File: src/rtl/mcu_command_decoder_pkg.sv
// rtl/mcu_command_decoder_pkg.sv - msgpu opcodes and decoder state encoding
package mcu_command_decoder_pkg;

  localparam logic [7:0] CMD_SET_ADDRESS  = 8'h01;
  localparam logic [7:0] CMD_WRITE_PIXELS = 8'h02;
  localparam logic [7:0] CMD_FILL         = 8'h03;

  typedef enum logic [3:0] {
    ST_IDLE,
    ST_ADDR0,
    ST_ADDR1,
    ST_ADDR2,
    ST_CNT_HI,
    ST_CNT_LO,
    ST_PIXELS,
    ST_FILL_COLOUR,
    ST_FILL
  } state_t;

endpackage

File: src/rtl/mcu_command_decoder_if.sv
// rtl/mcu_command_decoder_if.sv - byte stream in, framebuffer write requests out
interface mcu_command_decoder_if #(
  parameter int ADDR_WIDTH = 22,
  parameter int DATA_WIDTH = 8
) ();

  logic                  byte_valid;
  logic [DATA_WIDTH-1:0] byte_data;
  logic                  byte_is_command;

  logic                  wr_valid;
  logic [ADDR_WIDTH-1:0] wr_address;
  logic [DATA_WIDTH-1:0] wr_data;
  logic                  wr_ready;

  modport master (
    output byte_valid, byte_data, byte_is_command, wr_ready,
    input  wr_valid, wr_address, wr_data
  );

  modport slave (
    input  byte_valid, byte_data, byte_is_command, wr_ready,
    output wr_valid, wr_address, wr_data
  );

endinterface

File: src/rtl/mcu_byte_fifo.sv
// rtl/mcu_byte_fifo.sv - synchronous input byte FIFO, DEPTH a power of two
module mcu_byte_fifo #(
  parameter int WIDTH = 9,
  parameter int DEPTH = 4
) (
  input  logic             system_clock,
  input  logic             reset,
  input  logic             push,
  input  logic             pop,
  input  logic [WIDTH-1:0] din,
  output logic             full,
  output logic             empty,
  output logic [WIDTH-1:0] dout
);

  localparam int AW = (DEPTH > 1) ? $clog2(DEPTH) : 1;

  logic [WIDTH-1:0] mem [DEPTH];
  logic [AW:0]      wr_ptr;
  logic [AW:0]      rd_ptr;

  // Extra pointer bit distinguishes full from empty when the indices match.
  assign empty = (wr_ptr == rd_ptr);
  assign full  = (wr_ptr[AW] != rd_ptr[AW]) && (wr_ptr[AW-1:0] == rd_ptr[AW-1:0]);
  assign dout  = mem[rd_ptr[AW-1:0]];

  always_ff @(posedge system_clock or negedge reset) begin
    if (!reset) begin
      wr_ptr <= '0;
      rd_ptr <= '0;
    end else begin
      if (push) wr_ptr <= wr_ptr + (AW+1)'(1);
      if (pop)  rd_ptr <= rd_ptr + (AW+1)'(1);
    end
  end

  always_ff @(posedge system_clock) begin
    if (push) mem[wr_ptr[AW-1:0]] <= din;
  end

endmodule

File: src/rtl/mcu_command_decoder.sv
// rtl/mcu_command_decoder.sv - parses the msgpu command byte stream into framebuffer writes
module mcu_command_decoder
  import mcu_command_decoder_pkg::*;
#(
  parameter int ADDR_WIDTH = 22,
  parameter int DATA_WIDTH = 8,
  parameter int FIFO_DEPTH = 4
) (
  input  logic                 system_clock,
  input  logic                 reset,
  mcu_command_decoder_if.slave bus,
  output logic                 busy,
  output logic                 error,
  output logic                 overflow
);

  localparam int CNT_WIDTH   = 2 * DATA_WIDTH;
  localparam int ENTRY_WIDTH = DATA_WIDTH + 1;

  state_t                state, state_n;
  logic [ADDR_WIDTH-1:0] ptr, ptr_n;
  logic [CNT_WIDTH-1:0]  count, count_n;
  logic [DATA_WIDTH-1:0] addr_hi, addr_hi_n;
  logic [DATA_WIDTH-1:0] addr_mid, addr_mid_n;
  logic [DATA_WIDTH-1:0] cnt_hi, cnt_hi_n;
  logic [DATA_WIDTH-1:0] colour, colour_n;
  logic                  fill_mode, fill_mode_n;
  logic                  error_n;

  logic                  push, pop, issue;
  logic [DATA_WIDTH-1:0] issue_data;
  logic                  fifo_full, fifo_empty;
  logic [ENTRY_WIDTH-1:0] fifo_dout;
  logic                  head_cmd;
  logic [DATA_WIDTH-1:0] head_byte;
  logic                  slot_free;

  logic                  wr_valid_q;
  logic [ADDR_WIDTH-1:0] wr_address_q;
  logic [DATA_WIDTH-1:0] wr_data_q;

  // A pop in the same cycle frees the slot, so a full FIFO can still accept.
  assign push = bus.byte_valid && (!fifo_full || pop);

  mcu_byte_fifo #(
    .WIDTH (ENTRY_WIDTH),
    .DEPTH (FIFO_DEPTH)
  ) u_fifo (
    .system_clock (system_clock),
    .reset        (reset),
    .push         (push),
    .pop          (pop),
    .din          ({bus.byte_is_command, bus.byte_data}),
    .full         (fifo_full),
    .empty        (fifo_empty),
    .dout         (fifo_dout)
  );

  assign head_cmd  = fifo_dout[DATA_WIDTH];
  assign head_byte = fifo_dout[DATA_WIDTH-1:0];
  assign slot_free = !wr_valid_q || bus.wr_ready;

  always_ff @(posedge system_clock or negedge reset) begin
    if (!reset) state <= ST_IDLE;
    else        state <= state_n;
  end

  always_comb begin
    state_n     = state;
    ptr_n       = ptr;
    count_n     = count;
    addr_hi_n   = addr_hi;
    addr_mid_n  = addr_mid;
    cnt_hi_n    = cnt_hi;
    colour_n    = colour;
    fill_mode_n = fill_mode;
    error_n     = error;
    pop         = 1'b0;
    issue       = 1'b0;
    issue_data  = '0;

    if (state == ST_FILL) begin
      // FILL ignores the FIFO entirely; bytes arriving now wait until it ends.
      if (slot_free) begin
        issue      = 1'b1;
        issue_data = colour;
        ptr_n      = ptr + ADDR_WIDTH'(1);
        count_n    = count - CNT_WIDTH'(1);
        if (count == CNT_WIDTH'(1)) state_n = ST_IDLE;
      end
    end else if (!fifo_empty) begin
      if (head_cmd) begin
        pop = 1'b1;
        if (head_byte == DATA_WIDTH'(CMD_SET_ADDRESS)) begin
          state_n = ST_ADDR0;
        end else if (head_byte == DATA_WIDTH'(CMD_WRITE_PIXELS)) begin
          state_n     = ST_CNT_HI;
          fill_mode_n = 1'b0;
        end else if (head_byte == DATA_WIDTH'(CMD_FILL)) begin
          state_n     = ST_CNT_HI;
          fill_mode_n = 1'b1;
        end else begin
          state_n = ST_IDLE;
          error_n = 1'b1;
        end
      end else begin
        case (state)
          ST_IDLE: begin
            pop     = 1'b1;
            error_n = 1'b1;
          end
          ST_ADDR0: begin
            pop       = 1'b1;
            addr_hi_n = head_byte;
            state_n   = ST_ADDR1;
          end
          ST_ADDR1: begin
            pop        = 1'b1;
            addr_mid_n = head_byte;
            state_n    = ST_ADDR2;
          end
          ST_ADDR2: begin
            pop     = 1'b1;
            ptr_n   = ADDR_WIDTH'({addr_hi, addr_mid, head_byte});
            state_n = ST_IDLE;
          end
          ST_CNT_HI: begin
            pop      = 1'b1;
            cnt_hi_n = head_byte;
            state_n  = ST_CNT_LO;
          end
          ST_CNT_LO: begin
            pop     = 1'b1;
            count_n = {cnt_hi, head_byte};
            if (fill_mode)              state_n = ST_FILL_COLOUR;
            else if (count_n == '0)     state_n = ST_IDLE;
            else                        state_n = ST_PIXELS;
          end
          ST_FILL_COLOUR: begin
            pop      = 1'b1;
            colour_n = head_byte;
            state_n  = (count == '0) ? ST_IDLE : ST_FILL;
          end
          ST_PIXELS: begin
            if (slot_free) begin
              pop        = 1'b1;
              issue      = 1'b1;
              issue_data = head_byte;
              ptr_n      = ptr + ADDR_WIDTH'(1);
              count_n    = count - CNT_WIDTH'(1);
              if (count == CNT_WIDTH'(1)) state_n = ST_IDLE;
            end
          end
          default: state_n = ST_IDLE;
        endcase
      end
    end
  end

  always_ff @(posedge system_clock or negedge reset) begin
    if (!reset) begin
      ptr       <= '0;
      count     <= '0;
      addr_hi   <= '0;
      addr_mid  <= '0;
      cnt_hi    <= '0;
      colour    <= '0;
      fill_mode <= 1'b0;
      error     <= 1'b0;
    end else begin
      ptr       <= ptr_n;
      count     <= count_n;
      addr_hi   <= addr_hi_n;
      addr_mid  <= addr_mid_n;
      cnt_hi    <= cnt_hi_n;
      colour    <= colour_n;
      fill_mode <= fill_mode_n;
      error     <= error_n;
    end
  end

  always_ff @(posedge system_clock or negedge reset) begin
    if (!reset) begin
      wr_valid_q   <= 1'b0;
      wr_address_q <= '0;
      wr_data_q    <= '0;
    end else if (issue) begin
      wr_valid_q   <= 1'b1;
      wr_address_q <= ptr;
      wr_data_q    <= issue_data;
    end else if (bus.wr_ready) begin
      wr_valid_q   <= 1'b0;
    end
  end

  always_ff @(posedge system_clock or negedge reset) begin
    if (!reset)                                     overflow <= 1'b0;
    else if (bus.byte_valid && fifo_full && !pop)   overflow <= 1'b1;
  end

  assign bus.wr_valid   = wr_valid_q;
  assign bus.wr_address = wr_address_q;
  assign bus.wr_data    = wr_data_q;

  assign busy = !fifo_empty || (state != ST_IDLE) || wr_valid_q;

endmodule

File: src/flat_wrapper.sv
// flat-port wrapper written by rule: the top's interface ports become plain ports
module mcu_command_decoder_flat import mcu_command_decoder_pkg::*;
#(
  parameter int ADDR_WIDTH = 22,
  parameter int DATA_WIDTH = 8,
  parameter int FIFO_DEPTH = 4
)
  (system_clock, reset, busy, error, overflow, bus_byte_valid, bus_byte_data, bus_byte_is_command, bus_wr_ready, bus_wr_valid, bus_wr_address, bus_wr_data);
  mcu_command_decoder_if #(.ADDR_WIDTH(ADDR_WIDTH), .DATA_WIDTH(DATA_WIDTH)) bus_i ();
  input  logic system_clock;
  input  logic reset;
  output logic busy;
  output logic error;
  output logic overflow;
  input wire logic [$bits(bus_i.byte_valid)-1:0] bus_byte_valid;
  input wire logic [$bits(bus_i.byte_data)-1:0] bus_byte_data;
  input wire logic [$bits(bus_i.byte_is_command)-1:0] bus_byte_is_command;
  input wire logic [$bits(bus_i.wr_ready)-1:0] bus_wr_ready;
  output wire logic [$bits(bus_i.wr_valid)-1:0] bus_wr_valid;
  output wire logic [$bits(bus_i.wr_address)-1:0] bus_wr_address;
  output wire logic [$bits(bus_i.wr_data)-1:0] bus_wr_data;
  assign bus_i.byte_valid = bus_byte_valid;
  assign bus_i.byte_data = bus_byte_data;
  assign bus_i.byte_is_command = bus_byte_is_command;
  assign bus_i.wr_ready = bus_wr_ready;
  assign bus_wr_valid = bus_i.wr_valid;
  assign bus_wr_address = bus_i.wr_address;
  assign bus_wr_data = bus_i.wr_data;
  mcu_command_decoder #(.ADDR_WIDTH(ADDR_WIDTH), .DATA_WIDTH(DATA_WIDTH), .FIFO_DEPTH(FIFO_DEPTH)) u_core (.system_clock(system_clock), .reset(reset), .bus(bus_i), .busy(busy), .error(error), .overflow(overflow));
endmodule
File: config.mk
export PLATFORM = ihp-sg13g2
export DESIGN_NAME = mcu_command_decoder_flat
export DESIGN_NICKNAME = d
export VERILOG_FILES = /design/src/rtl/mcu_command_decoder_pkg.sv /design/src/rtl/mcu_command_decoder_if.sv /design/src/rtl/mcu_byte_fifo.sv /design/src/rtl/mcu_command_decoder.sv /design/src/flat_wrapper.sv
export SDC_FILE = /design/constraint.sdc
export NUM_CORES = 1
export LEC_CHECK = 0
export BUFFER_PORTS_ARGS = -buffer_cell sg13g2_buf_4
export CAP_MARGIN = 20
export CORE_UTILIZATION = 40
export DETAILED_ROUTE_END_ITERATION = 16
export REMOVE_ABC_BUFFERS = 1
export SLEW_MARGIN = 0
export SYNTH_ARGS = -nofsm -noshare
export SYNTH_HDL_FRONTEND = slang
export SYNTH_SLANG_ARGS = --single-unit
File: constraint.sdc
create_clock -name system_clock -period 3.05 [get_ports system_clock]
set_input_delay 0.305 -clock system_clock [delete_from_list [all_inputs] [get_ports system_clock]]
set_output_delay 0.305 -clock system_clock [all_outputs]
set_load 0.02 [all_outputs]
==> results.md, run 1 <==
* Sequential-to-total area share from yosys stat at 0.540
* Metal2 WL at 12.0 mm
* Max-fanout violation count at 1
* GPL Wtd Cong at 0.458
* Sinks on Clock Net at ~150
* Min setup slack post-route at between 1000 and 1500 ps
* Number of global-route vias before repair at 5562
* Post-DP HPWL at 16.2 mm
* Vias per Instance at around 6.4
* Data arrival, critical path at 2210 ps
* FMAX at 510 MHz
* Highest metal used: Metal4
* Cell count after synthesis at 684
* Via count at 5257
* Power Density at 567 nW/µm²
* Post-route DRC at 0
* # setup viols final at 0
* N_diodes at 0
* Root Buffer Master: buf_8
* NumNets Final at 829
* Worst vdd ir at 0.00897 V
* Total CTS buffers at 49
* Port bufs at 46
* CTS Hold Bufs at 0
* Final period demand of the worst path at 1960 ps
* Critical path startpoint category: register
* CP Class: register to register
* Max-Slew Margin vs Limit at 0.784
* WL Metal4 at about 430 µm
* Reg-to-Reg End: u_core.fill_mode
* Row count at 48
* Critical Path Sink Type: register
* HP Class: input pin to register
* Pins over their slew limit at 0
* Antenna violations before repair at 0
* Post-CTS resize count at 0
* Clock latency at the later pin of the worst-skew pair at 370 ps
* First-pass GRT wire length at between 30 and 40 mm
* Reg2Reg Setup Slack at 1090 ps
* Top cells by area, synth: dfrbpq_1, mux2_1, o21ai_1, a21oi_1, mux4_1
* RSZ-0062 raised after global routing: no
* Largest net degree at the start of global routing at 17
* Boundary pin count at 47
* Period utilization at 0.643
* Hold Startpoint: bus_byte_data[0]
* FF+latch count, synth at ~150
* Yosys warning total at 1
* Top-area cell type share of the netlist area at 0.540
* Avg WL per Cell at 27.1 µm
* Worst Path Required at 3300 ps
* Worst min-delay path endpoint: u_core.u_fifo.mem[3][0]
* H-tree depth at 5
* Setup TNS at 0 ps
* Metal3 WL at 9.97 mm
* Post-CTS setup buffer count at 0
* WHS Path Cells at 2
* Fillers at 1891
* Setup Skew at 12.5 ps
* GRT Total Usage at 0.0639
* Worst-path fanout max at 8
* Status: finished, violations left
* Initial Utilization at 0.405
* Mapped Area at 13400 µm²
* Setup WS pre-CTS at ~1100 ps
* Post-synth top area cell: dfrbpq_1
* Area of the multi-input gates at 5260 µm²
* Final Hold Fails at 0
* Failing checks: fanout limit
* Post-route ant nets at 0
* R2r worst-path depth at 6
* FF-to-FF Start: u_core.u_fifo.rd_ptr[0]
* Worst-Margin Slew at around 540 ps
* Max_cap viols at 0
* Storage cell area at ~7300 µm²
* Clk buf depth at 3
* TritonCTS clock tree: done
* Area Growth Syn to Fin at 16.7%
* Lkg Pwr at roughly 1.2 µW
* Total core area at 33200 µm²
* Tap cells at 0
* Clock transition at path regs at 30 ps
* DR iter-0 viols at 216
* Remaining global-route overflow at 0
* Die ar. at 47600 µm²
* Drt first pass iters at 4
* Horiz. Die Dim at 218 µm
* Fraction of layout instances using a drive strength above 1 at 0.125
* Synth Area per Inst at 19.6 µm²
* Synth unique cells at 35
* Final WL at 22.4 mm
* Die Ht at 218 µm
==> registers in the layout (all words and copies together) (netlist names) <==
name and flops:
u_core.bus.wr_address 22, u_core.bus.wr_data 8, u_core.bus.wr_valid 1, u_core.count 16, u_core.u_fifo.rd_ptr 3, u_core.u_fifo.mem 36, u_core.addr_mid 8, u_core.cnt_hi 8
u_core.state 4, u_core.fill_mode 1, u_core.ptr 22, u_core.u_fifo.wr_ptr 3, u_core.addr_hi 6, u_core.overflow 1, u_core.colour 8, u_core.error 1
==> report_power, final <==
part / switching (µW) / total [µW] / internal, µW
combinational: 1270 / 2410 / 1140
sequential: 406 / 4240 / 3830
clock: 666 / 2230 / 1570
total: 2340 / 8880 / 6540
==> critical path: stages (launching register included) <==
cell,delay (ps)
dfrbpq_1,260
buf_1,380
mux4_1,440
or4_1,240
nor3_2,150
nand4_1,200
mux2_1,170
==> cell families (layout without fill, tap and decap cells) <==
family / count (synthesis) / after routing / share of synthesized area
buffers and inverters: 101 / 208 / 0.0678
multiplexers: 99 / 99 / 0.147
AND/OR/NAND/NOR: 168 / 168 / 0.120
flip-flops: 148 / 148 / 0.540
AO/OA/AOI/OAI: 158 / 158 / 0.115
XOR/XNOR: 9 / 9 / 0.00973
other: 1 / 36 / 0.000540
==> through the flow <==
step	instances	hold slack [ps]	power, µW	util	cell area [µm²]
2_1_floorplan	656	264	5780	-	13000
3_3_place_gp	765	278	6650	0.425	14100
3_5_place_dp	765	278	6680	0.425	14100
4_1_cts	826	121	8940	0.472	15700
5_1_grt	826	93.7	9340	0.472	15700
6_report	826	138	8880	0.472	15700
==> cell usage after synthesis (all sizes together) <==
| cell type | instances |
|---|---|
| dfrbpq | 148 |
| mux2 | 90 |
| o21ai | 72 |
| buf | 63 |
| a21oi | 42 |
| inv | 38 |
| nand3 | 31 |
| a22oi | 28 |
| nor2 | 27 |
| nand2 | 20 |
| nor3 | 19 |
| a21o | 15 |
| nand4 | 12 |
| nand2b | 11 |
| mux4 | 9 |
| and3 | 8 |
| or2 | 8 |
| and2 | 7 |
| nand3b | 7 |
| nor4 | 6 |
| xnor2 | 6 |
| nor2b | 5 |
| and4 | 3 |
| xor2 | 3 |
| or3 | 2 |
| or4 | 2 |
| a221oi | 1 |
| tiehi | 1 |
==> metal layers <==
layer,global-route usage,vias to the layer above
Metal5,0,-
Metal2,0.157,2402
Metal3,0.103,63
Metal1,-,2792
Metal4,0.00102,0
==> how the worst max path moves through the flow <==
| stage | cells past startpoint | end | from |
|---|---|---|---|
| 2_1_floorplan | 6 | u_core.ptr[21] | u_core.state[1] |
| 3_3_place_gp | 6 | u_core.fill_mode | u_core.u_fifo.rd_ptr[0] |
| 3_5_place_dp | 6 | u_core.fill_mode | u_core.u_fifo.rd_ptr[0] |
| 4_1_cts | 6 | u_core.fill_mode | u_core.u_fifo.rd_ptr[0] |
| 5_1_grt | 9 | u_core.count[4] | u_core.u_fifo.rd_ptr[0] |
| 6_report | 6 | u_core.fill_mode | u_core.u_fifo.rd_ptr[0] |
==> layout by cell type, fill, tap and decap left out <==
cell type	synthesis	routed
tiehi	1	36
and3_1	8	8
a221oi_1	1	1
and4_1	3	3
buf_2	20	1
or4_1	2	2
nor2b_1	5	5
nand3b_1	7	7
mux2_1	90	90
buf_1	27	62
nand3_1	31	31
nand4_1	12	12
and2_1	7	7
nor4_2	2	2
a21o_1	15	15
inv_1	38	50
buf_16	1	16
nor4_1	4	4
a22oi_1	28	28
nand2b_1	11	11
nor2_1	25	25
nor2_2	2	2
or3_1	2	2
nor3_1	16	16
o21ai_1	72	72
dfrbpq_1	148	148
a21oi_1	42	42
xor2_1	3	3
xnor2_1	6	6
or2_1	8	8
buf_8	7	33
nor3_2	3	3
buf_4	8	46
nand2_1	20	20
mux4_1	9	9
==> final cells by class <==
type                    instances  share of cell area
flip-flops and latches        148               0.463
inverters                      38              0.0132
clock inverters                12             0.00417
multi-input cells             434               0.336
repair buffers                109              0.0719
clock buffers                  49              0.0959
tie cells                      36              0.0167
No activity file was read; power rests on OpenSTA's default activity.
==> run 2, diff against run 1 <==
ABC_AREA = 1   (was default)
clock period = 1.8 ns   (was 3.05 ns; I/O delays follow)
==> run 2 against run 1 <==
  * The run still ends with fanout limit unresolved
  * Sequential share of layout area shrank 1.6 points
  * Sequential power grew 60%
  * Hold slack lost 92 ps
  * Worst setup slack lost 1100 ps
  * First-iteration DRC count grew 18%
  * Die area shrank 3.7%
  * Fmax grew 9.5%
  * Total power grew 60%
  * Area after synthesis shrank 4.4%
  * Clock skew shrank 7.4 ps
  * Clock power grew 70%
==> results.md, run 2 <==
* TritonCTS clock tree: done
* Post-synth top area cell: dfrbpq_1
* Lkg Pwr at 1.08 µW (-10%)
* Clk buf depth at 3 (unchanged)
* DR iter-0 viols at 254 (+18%)
* Power Density at 876 nW/µm² (+55%)
* Worst Path Required at 2040 ps (-1260 ps)
* Row count at 47 (-2.1%)
* Ys flop type: dfrbpq_1
* Most frequent CP cell: nand4_1
* Vias per Instance at 5.80 (-8.9%)
* Largest net degree at the start of global routing at 17 (unchanged)
* Yosys warning total at 1 (unchanged)
* Worst-path fanout max at 2 (-6)
* Antenna violations before repair at 0 (unchanged)
* Worst hold margin at 45.9 ps (-92.0 ps)
* Combinational Power Share at 0.257 (-0.015)
* Setup Skew at 5.07 ps (-7.44 ps)
* NumNets Final at 1062 (+28%)
* Main combinational cell family by area after synthesis: simple AND/OR/NAND/NOR gates
* Sequential-to-total area share from yosys stat at 0.565 (+0.0251)
* Cell family with most CP delay: simple AND/OR/NAND/NOR gates
* Port bufs at 46 (unchanged)
* Simple-Gate Fraction of Synth Area at 0.175 (+0.0552)
* CP Class: register to register
* Sinks on Clock Net at 148 (unchanged)
* Hold Startpoint: bus_byte_data[3]
* Int Pwr at 10300 µW (+58%)
* FF-to-FF Start: u_core.bus.wr_valid
* WHS Path Cells at 3 (+1)
* H-tree depth at 5 (unchanged)
* Area Growth Syn to Fin at 26.6%
* Critical Path Slowest Stage Cell: dfrbpq_2
* Synth unique cells at 27 (-23%)
* Boundary pin count at 47 (unchanged)
* Min setup slack post-route at 9.77 ps (-1080 ps)
* Data arrival, critical path at 2030 ps (-180 ps)
* Fraction of layout instances using a drive strength above 1 at 0.134 (+0.00939)
* Critical path buffer and inverter count at 2 (+1)
* Clock transition at path regs at 20 ps (about the same)
* Max-fanout violation count at 1 (unchanged)
* Total core area at 31700 µm² (-4.4%)
* R2r worst-path depth at 13 (+7)
* Post-route ant nets at 0 (unchanged)
* FMAX at 559 MHz (+9.5%)
* Worst stage delay on the critical path at 180 ps (-260 ps)
* Count leader, synth: o21ai_1
* CP Depth at 13 (+7)
* Period utilization at 0.995 (+0.352)
* Reg2Reg Setup Slack at 10 ps (-1080 ps)
* Total CTS buffers at 49 (unchanged)
* Commonest non-fill, non-tap cells in the layout: o21ai_1, dfrbpq_1, nand2_1, buf_1, inv_1
* Worst-Margin Slew at 306 ps (-236 ps)
* Clk pwr share at 0.267 (+0.016)
* Commonest non-fill, non-tap cell in the layout: o21ai_1
* Switch Pwr at 3880 µW (+66%)
* Reg power frac at 0.476 (about the same)
* Top-area cell type share of the netlist area at 0.565 (+0.0251)
* Switching portion of total power at 0.273 (+0.00923)
* Final period demand of the worst path at 1790 ps (-171 ps)
* Status: finished, violations left
* Root Buffer Master: buf_8
* Via count at 6143 (+17%)
* Worst min-delay path endpoint: u_core.u_fifo.mem[0][3]
* Final Hold Fails at 0 (unchanged)
* Post-route DRC at 0 (unchanged)
* Cell count after synthesis at 821 (+20%)
* GPL Wtd Cong at 0.491 (+7.3%)
* HP Class: input pin to register
* Post-DP HPWL at 17.7 mm (+9.5%)
* First-pass GRT wire length at 38.8 mm (+8.4%)
* Final WL at 23.9 mm (+7.0%)
* Max_cap viols at 0 (unchanged)
* FF+latch count, synth at 148 (unchanged)
* Clock latency at the later pin of the worst-skew pair at 370 ps (about the same)
* Commonest cells in the netlist: o21ai_1, dfrbpq_1, nand2_1
* Multiplexer share of the synthesized area at 0.00566 (-0.141)
* Horiz. Die Dim at 214 µm (-1.9%)
* Top cells by area, synth: dfrbpq_1, o21ai_1, nand2_1, nor2_1, inv_1
* Synth Area per Inst at 15.6 µm² (-20%)
* Max FFs per register at 36 (unchanged)
* Initial Utilization at 0.405 (about the same)
* GRT Total Usage at 0.0719 (+0.00807)
* Setup WS pre-CTS at -61.5 ps (-1140 ps)
* # setup viols final at 0 (unchanged)
* Drt first pass iters at 4 (unchanged)
* Xor and xnor fraction of the mapped netlist area at 0.0147 (+0.00498)
* Remaining global-route overflow at 0 (unchanged)
* Failing checks: fanout limit
* Die ar. at 45800 µm² (-3.7%)
* Max-Slew Margin vs Limit at 0.878 (+0.0942)
* Avg WL per Cell at 22.6 µm (-17%)
* N_diodes at 0 (unchanged)
* Tap cells at 0 (unchanged)
* Die Ht at 214 µm (-1.9%)
* Final core utilization at 0.512 (+0.0398)
* Mapped Area at 12800 µm² (-4.4%)
* RSZ-0062 raised after global routing: yes
* Number of global-route vias before repair at 6253 (+12%)
* Cell breakdown of the critical path: nand2_2, nand4_1, nor3_2, nand4_1, nor3_2, nand4_1, nor3_2, nand4_1, buf_2, buf_1, xnor2_1, a21o_1, o21ai_1
* Pins over their slew limit at 0 (unchanged)
* Critical path startpoint category: register
* Worst vdd ir at 0.0131 V (+46%)
* Compound-Gate Fraction of Synth Area at 0.174 (+0.0595)
* Critical Path Sink Type: register
* Reg-to-Reg End: u_core.ptr[18]
run 2: changes by cell type in the layout (fill, tap and decap cells not counted), moves of 17 or more:
cell     delta
nand2_1    +95
mux2_1     -86
o21ai_1    +84
inv_1      +56
nor2_1     +56
buf_1      +49
buf_2      +17
run 2: cell type report:
cell class,count,area (µm²)
Sequential cell,148,7260
Tie cell,36,261
Clock inverter,12,65.3
Timing Repair Buffer,184,1830
Fill cell,1792,15500
Clock buffer,49,1500
Multi-Input combinational cell,535,4810
Inverter,95,519
run 2: worst max-delay path by stage:
stage	from	to	slack, ps
floorplan	u_core.u_fifo.rd_ptr[0]	u_core.bus.wr_data[5]	-630
global placement	bus_wr_ready	u_core.ptr[21]	0.7
detailed placement	bus_wr_ready	u_core.ptr[19]	-60
CTS	u_core.bus.wr_valid	u_core.ptr[19]	20
global route	u_core.bus.wr_valid	u_core.ptr[19]	-180
finish	u_core.bus.wr_valid	u_core.ptr[18]	10
run 2: power groups by stage:
stage | sequential, µW | combinational (µW) | clock [µW]
3_3_place_gp | 6800 | 3520 | 0
3_5_place_dp | 6810 | 3570 | 0
5_1_grt | 6900 | 4150 | 3990
6_report | 6780 | 3650 | 3800
2_1_floorplan | 6790 | 1980 | 0
4_1_cts | 6790 | 3600 | 3840
run 2: stage by stage:
stage               TNS [ps]  cell area (µm²)  std cells  total power (µW)
floorplan             -38960            12800        814              8780
global placement           0            14500        986             10300
detailed placement      -152            14500        986             10400
CTS                        0            16100       1048             14200
global route            -711            16200       1059             15000
finish                     0            16200       1059             14200
run 2: per-layer routing:
layer | up-vias | GRT usage | wire length (µm)
Metal1 | 3273 | - | -
Metal4 | 2 | 0.00174 | 637
Metal2 | 2772 | 0.175 | 12500
Metal3 | 96 | 0.117 | 10800
Metal5 | - | 0 | 18
run 2: worst register-to-register path: cells and delay by family (launching register included):
kind                   cells  stage delay (ps)
buffers and inverters      2              210
AND/OR/NAND/NOR            8             1020
XOR/XNOR                   1              100
AO/OA/AOI/OAI              2              150
flip-flops                 1              180
run 2: kinds of logic after synthesis:
| logic type | count (synthesis) |
|---|---|
| buffers and inverters | 137 |
| AOI/OAI and AO/OA | 238 |
| other | 1 |
| muxes | 4 |
| and+or+nand+nor | 280 |
| DFF | 148 |
| xor gates and xnor gates | 13 |
run 2: repair_timing:
action / in CTS / in global routing
endpoints found under the setup margin: 0 / 76
hold buffers: 1 / 0
resized for setup: 0 / 19
hold endpoints to repair: 1 / 0
setup buffers: 0 / 12
==> run 3, diff against run 2 <==
CELL_PAD_IN_SITES_DETAIL_PLACEMENT = 2   (was default)
CELL_PAD_IN_SITES_GLOBAL_PLACEMENT = 2   (was default)
CORE_UTILIZATION = 36   (was 40)
PLACE_DENSITY_LB_ADDON = 0.1   (was default)
REMOVE_ABC_BUFFERS = default   (was 1)
==> run 3 against run 2 <==
  * The run ends with fanout limit, setup timing unresolved
  * Global-route usage up 1.3 points
  * Core utilization shrank 4.1 points
  * Sequential share of layout area decreased by 0.52 points
  * Clock power is 2% higher
  * Sequential power about the same
  * Final cell count grew 0.57%
  * Flip-flop and latch count unchanged
  * Hold slack better by 17 ps
  * Total power is 3.9% higher
  * Wire length is 33% higher
==> results.md, run 3 (synthesized netlist as in run 2, its figures left out) <==
* Max FFs per register at 36 (unchanged)
* GPL Wtd Cong at 0.485 (-1.3%)
* Area of the multi-input gates at 4850 µm² (+0.72%)
* Power, Total at 14800 µW (+3.9%)
* Hold Startpoint: bus_byte_data[0]
* Switch Pwr at 4340 µW (+12%)
* NumNets Final at 1068 (+0.56%)
* Number of global-route vias before repair at 6995 (+12%)
* Fraction of layout instances using a drive strength above 1 at 0.156 (+0.0218)
* N_diodes at 0 (unchanged)
* Period utilization at 1.11 (+0.114)
* Via count at 6400 (+4.2%)
* Critical path startpoint category: register
* Power Density at 899 nW/µm² (+2.7%)
* Clk buf depth at 3 (unchanged)
* Min setup slack post-route at -195 ps (-205 ps)
* Failing checks: fanout limit, setup timing
* Tap cells at 0 (unchanged)
* Worst vdd ir at 0.0126 V (-4.3%)
* Boundary pin count at 47 (unchanged)
* Combinational Power Share at 0.278 (+0.021)
* Data arrival, critical path at 2230 ps (+200 ps)
* TritonCTS clock tree: done
* Worst Path Required at 2040 ps (about the same)
* Lkg Pwr at 1.23 µW (+15%)
* Commonest non-fill, non-tap cells in the layout: o21ai_1, dfrbpq_1, nand2_1, inv_1, buf_1
* Antenna violations before repair at 0 (unchanged)
* Final period demand of the worst path at 2000 ps (+205 ps)
* Vias per Instance at 6.01 (+3.6%)
* Initial Utilization at 0.368 (-0.0363)
* DR iter-0 viols at 274 (+7.9%)
* CP Class: register to register
* Commonest non-fill, non-tap cell in the layout: o21ai_1
* Setup Skew at 8.29 ps (+3.22 ps)
* Sinks on Clock Net at 148 (unchanged)
* Final Hold Fails at 0 (unchanged)
* HP Class: input pin to register
* Reg2Reg Setup Slack at -200 ps (-200 ps)
* Final WL at 31.8 mm (+33%)
* FF-to-FF Start: u_core.ptr[1]
* Fillers at 2242 (+25%)
* Die Ht at 224 µm (+4.5%)
* Status: finished, violations left
* RSZ-0062 raised after global routing: yes
* Total CTS buffers at 49 (unchanged)
* Reg power frac at 0.460 (-0.016)
* Post-route DRC at 0 (unchanged)
* R2r worst-path depth at 12 (-1)
* H-tree depth at 5 (unchanged)
* Switching portion of total power at 0.294 (+0.0208)
* Row count at 49 (+4.3%)
* GRT Total Usage at 0.0848 (+0.0129)
* Max-fanout violation count at 1 (unchanged)
* Clock latency at the later pin of the worst-skew pair at 380 ps (about the same)
* FMAX at 501 MHz (-10%)
* Post-DP HPWL at 23.1 mm (+30%)
* Worst-Margin Slew at 338 ps (+32.2 ps)
* Int Pwr at 10400 µW (+0.93%)
* First-pass GRT wire length at 49.6 mm (+28%)
* Pins over their slew limit at 0 (unchanged)
* Max_cap viols at 0 (unchanged)
* Storage cell area at 7250 µm² (about the same)
* Max-Slew Margin vs Limit at 0.865 (-0.0128)
* Worst hold margin at 63.0 ps (+17.1 ps)
* Port bufs at 46 (unchanged)
* # setup viols final at 7 (+7)
* Critical Path Sink Type: register
* Root Buffer Master: buf_8
* Reg-to-Reg End: u_core.ptr[20]
* Total core area at 34900 µm² (+9.9%)
* Largest net degree at the start of global routing at 17 (unchanged)
* Area Growth Syn to Fin at 28.1%
* Post-route ant nets at 0 (unchanged)
* Remaining global-route overflow at 0 (unchanged)
* Worst min-delay path endpoint: u_core.u_fifo.mem[1][0]
* Clock transition at path regs at 30 ps (about the same)
* WHS Path Cells at 3 (unchanged)
* Die ar. at 50100 µm² (+9.3%)
* Clk pwr share at 0.261 (-0.006)
* Worst-path fanout max at 4 (+2)
* Drt first pass iters at 4 (unchanged)
* Avg WL per Cell at 29.8 µm (+32%)
* Horiz. Die Dim at 224 µm (+4.5%)
## run 3: worst max-delay path: stages (launching register included)
cell and delay, ps:
dfrbpq_1 220, nand4_1 220, nor3_2 150, nand4_1 170
nor3_2 130, nand4_1 130, buf_2 120, nor3_2 90
nand4_1 170, nor3_2 170, xnor2_1 140, nor2_2 50
o21ai_1 100
## run 3: repair_timing
action                                 4_1_cts  5_1_grt
endpoints found under the hold margin        1        0
resized for setup                            1       28
pin swaps                                    4        9
setup buffers                               24       11
setup endpoints to repair                    6       80
hold buffers                                 1        0
## run 3: worst max-delay path by stage
stage,startpoint,to,slack (ps),cells past startpoint
6_report,u_core.ptr[1],u_core.ptr[20],-200,12
5_1_grt,u_core.bus.wr_valid,u_core.ptr[21],-400,15
4_1_cts,u_core.bus.wr_valid,u_core.ptr[20],-50,12
3_5_place_dp,bus_wr_ready,u_core.ptr[21],-130,16
3_3_place_gp,bus_wr_ready,u_core.ptr[21],-80,16
2_1_floorplan,u_core.bus.wr_valid,u_core.ptr[21],-260,14
## run 3: layout make-up
cell class	count	share of cell area
repair buffers	190	0.121
clock buffers	49	0.0915
multi-input cells	535	0.295
inverters	95	0.0317
tie cells	36	0.0159
flip-flops and latches	148	0.441
clock inverters	12	0.00397
## run 3: layer usage
layer | vias up | routed length, µm | global-route usage
Metal5 | - | 0 | 0
Metal4 | 0 | 399 | 0
Metal3 | 72 | 13700 | 0.131
Metal2 | 3035 | 17700 | 0.218
Metal1 | 3293 | - | -
## run 3: power groups by stage
stage                     sequential [µW]  clock [µW]  combinational [µW]
after global placement               6770           0                3720
after CTS                            6800        3900                4000
after detailed placement             6830           0                3870
final                                6810        3870                4110
after floorplan                      6760           0                2140
after global routing                 6920        4070                4580
## run 3: metrics by stage
step / setup TNS, ps / instances / utilization / worst slack, ps / area [µm²]
after global placement: -203 / 979 / 0.417 / -80.4 / 14500
after detailed placement: -689 / 979 / 0.417 / -132 / 14500
after floorplan: -875 / 856 / - / -261 / 13100
final: -712 / 1065 / 0.472 / -195 / 16400
after CTS: -110 / 1065 / 0.468 / -45.2 / 16300
after global routing: -2170 / 1065 / 0.472 / -398 / 16400
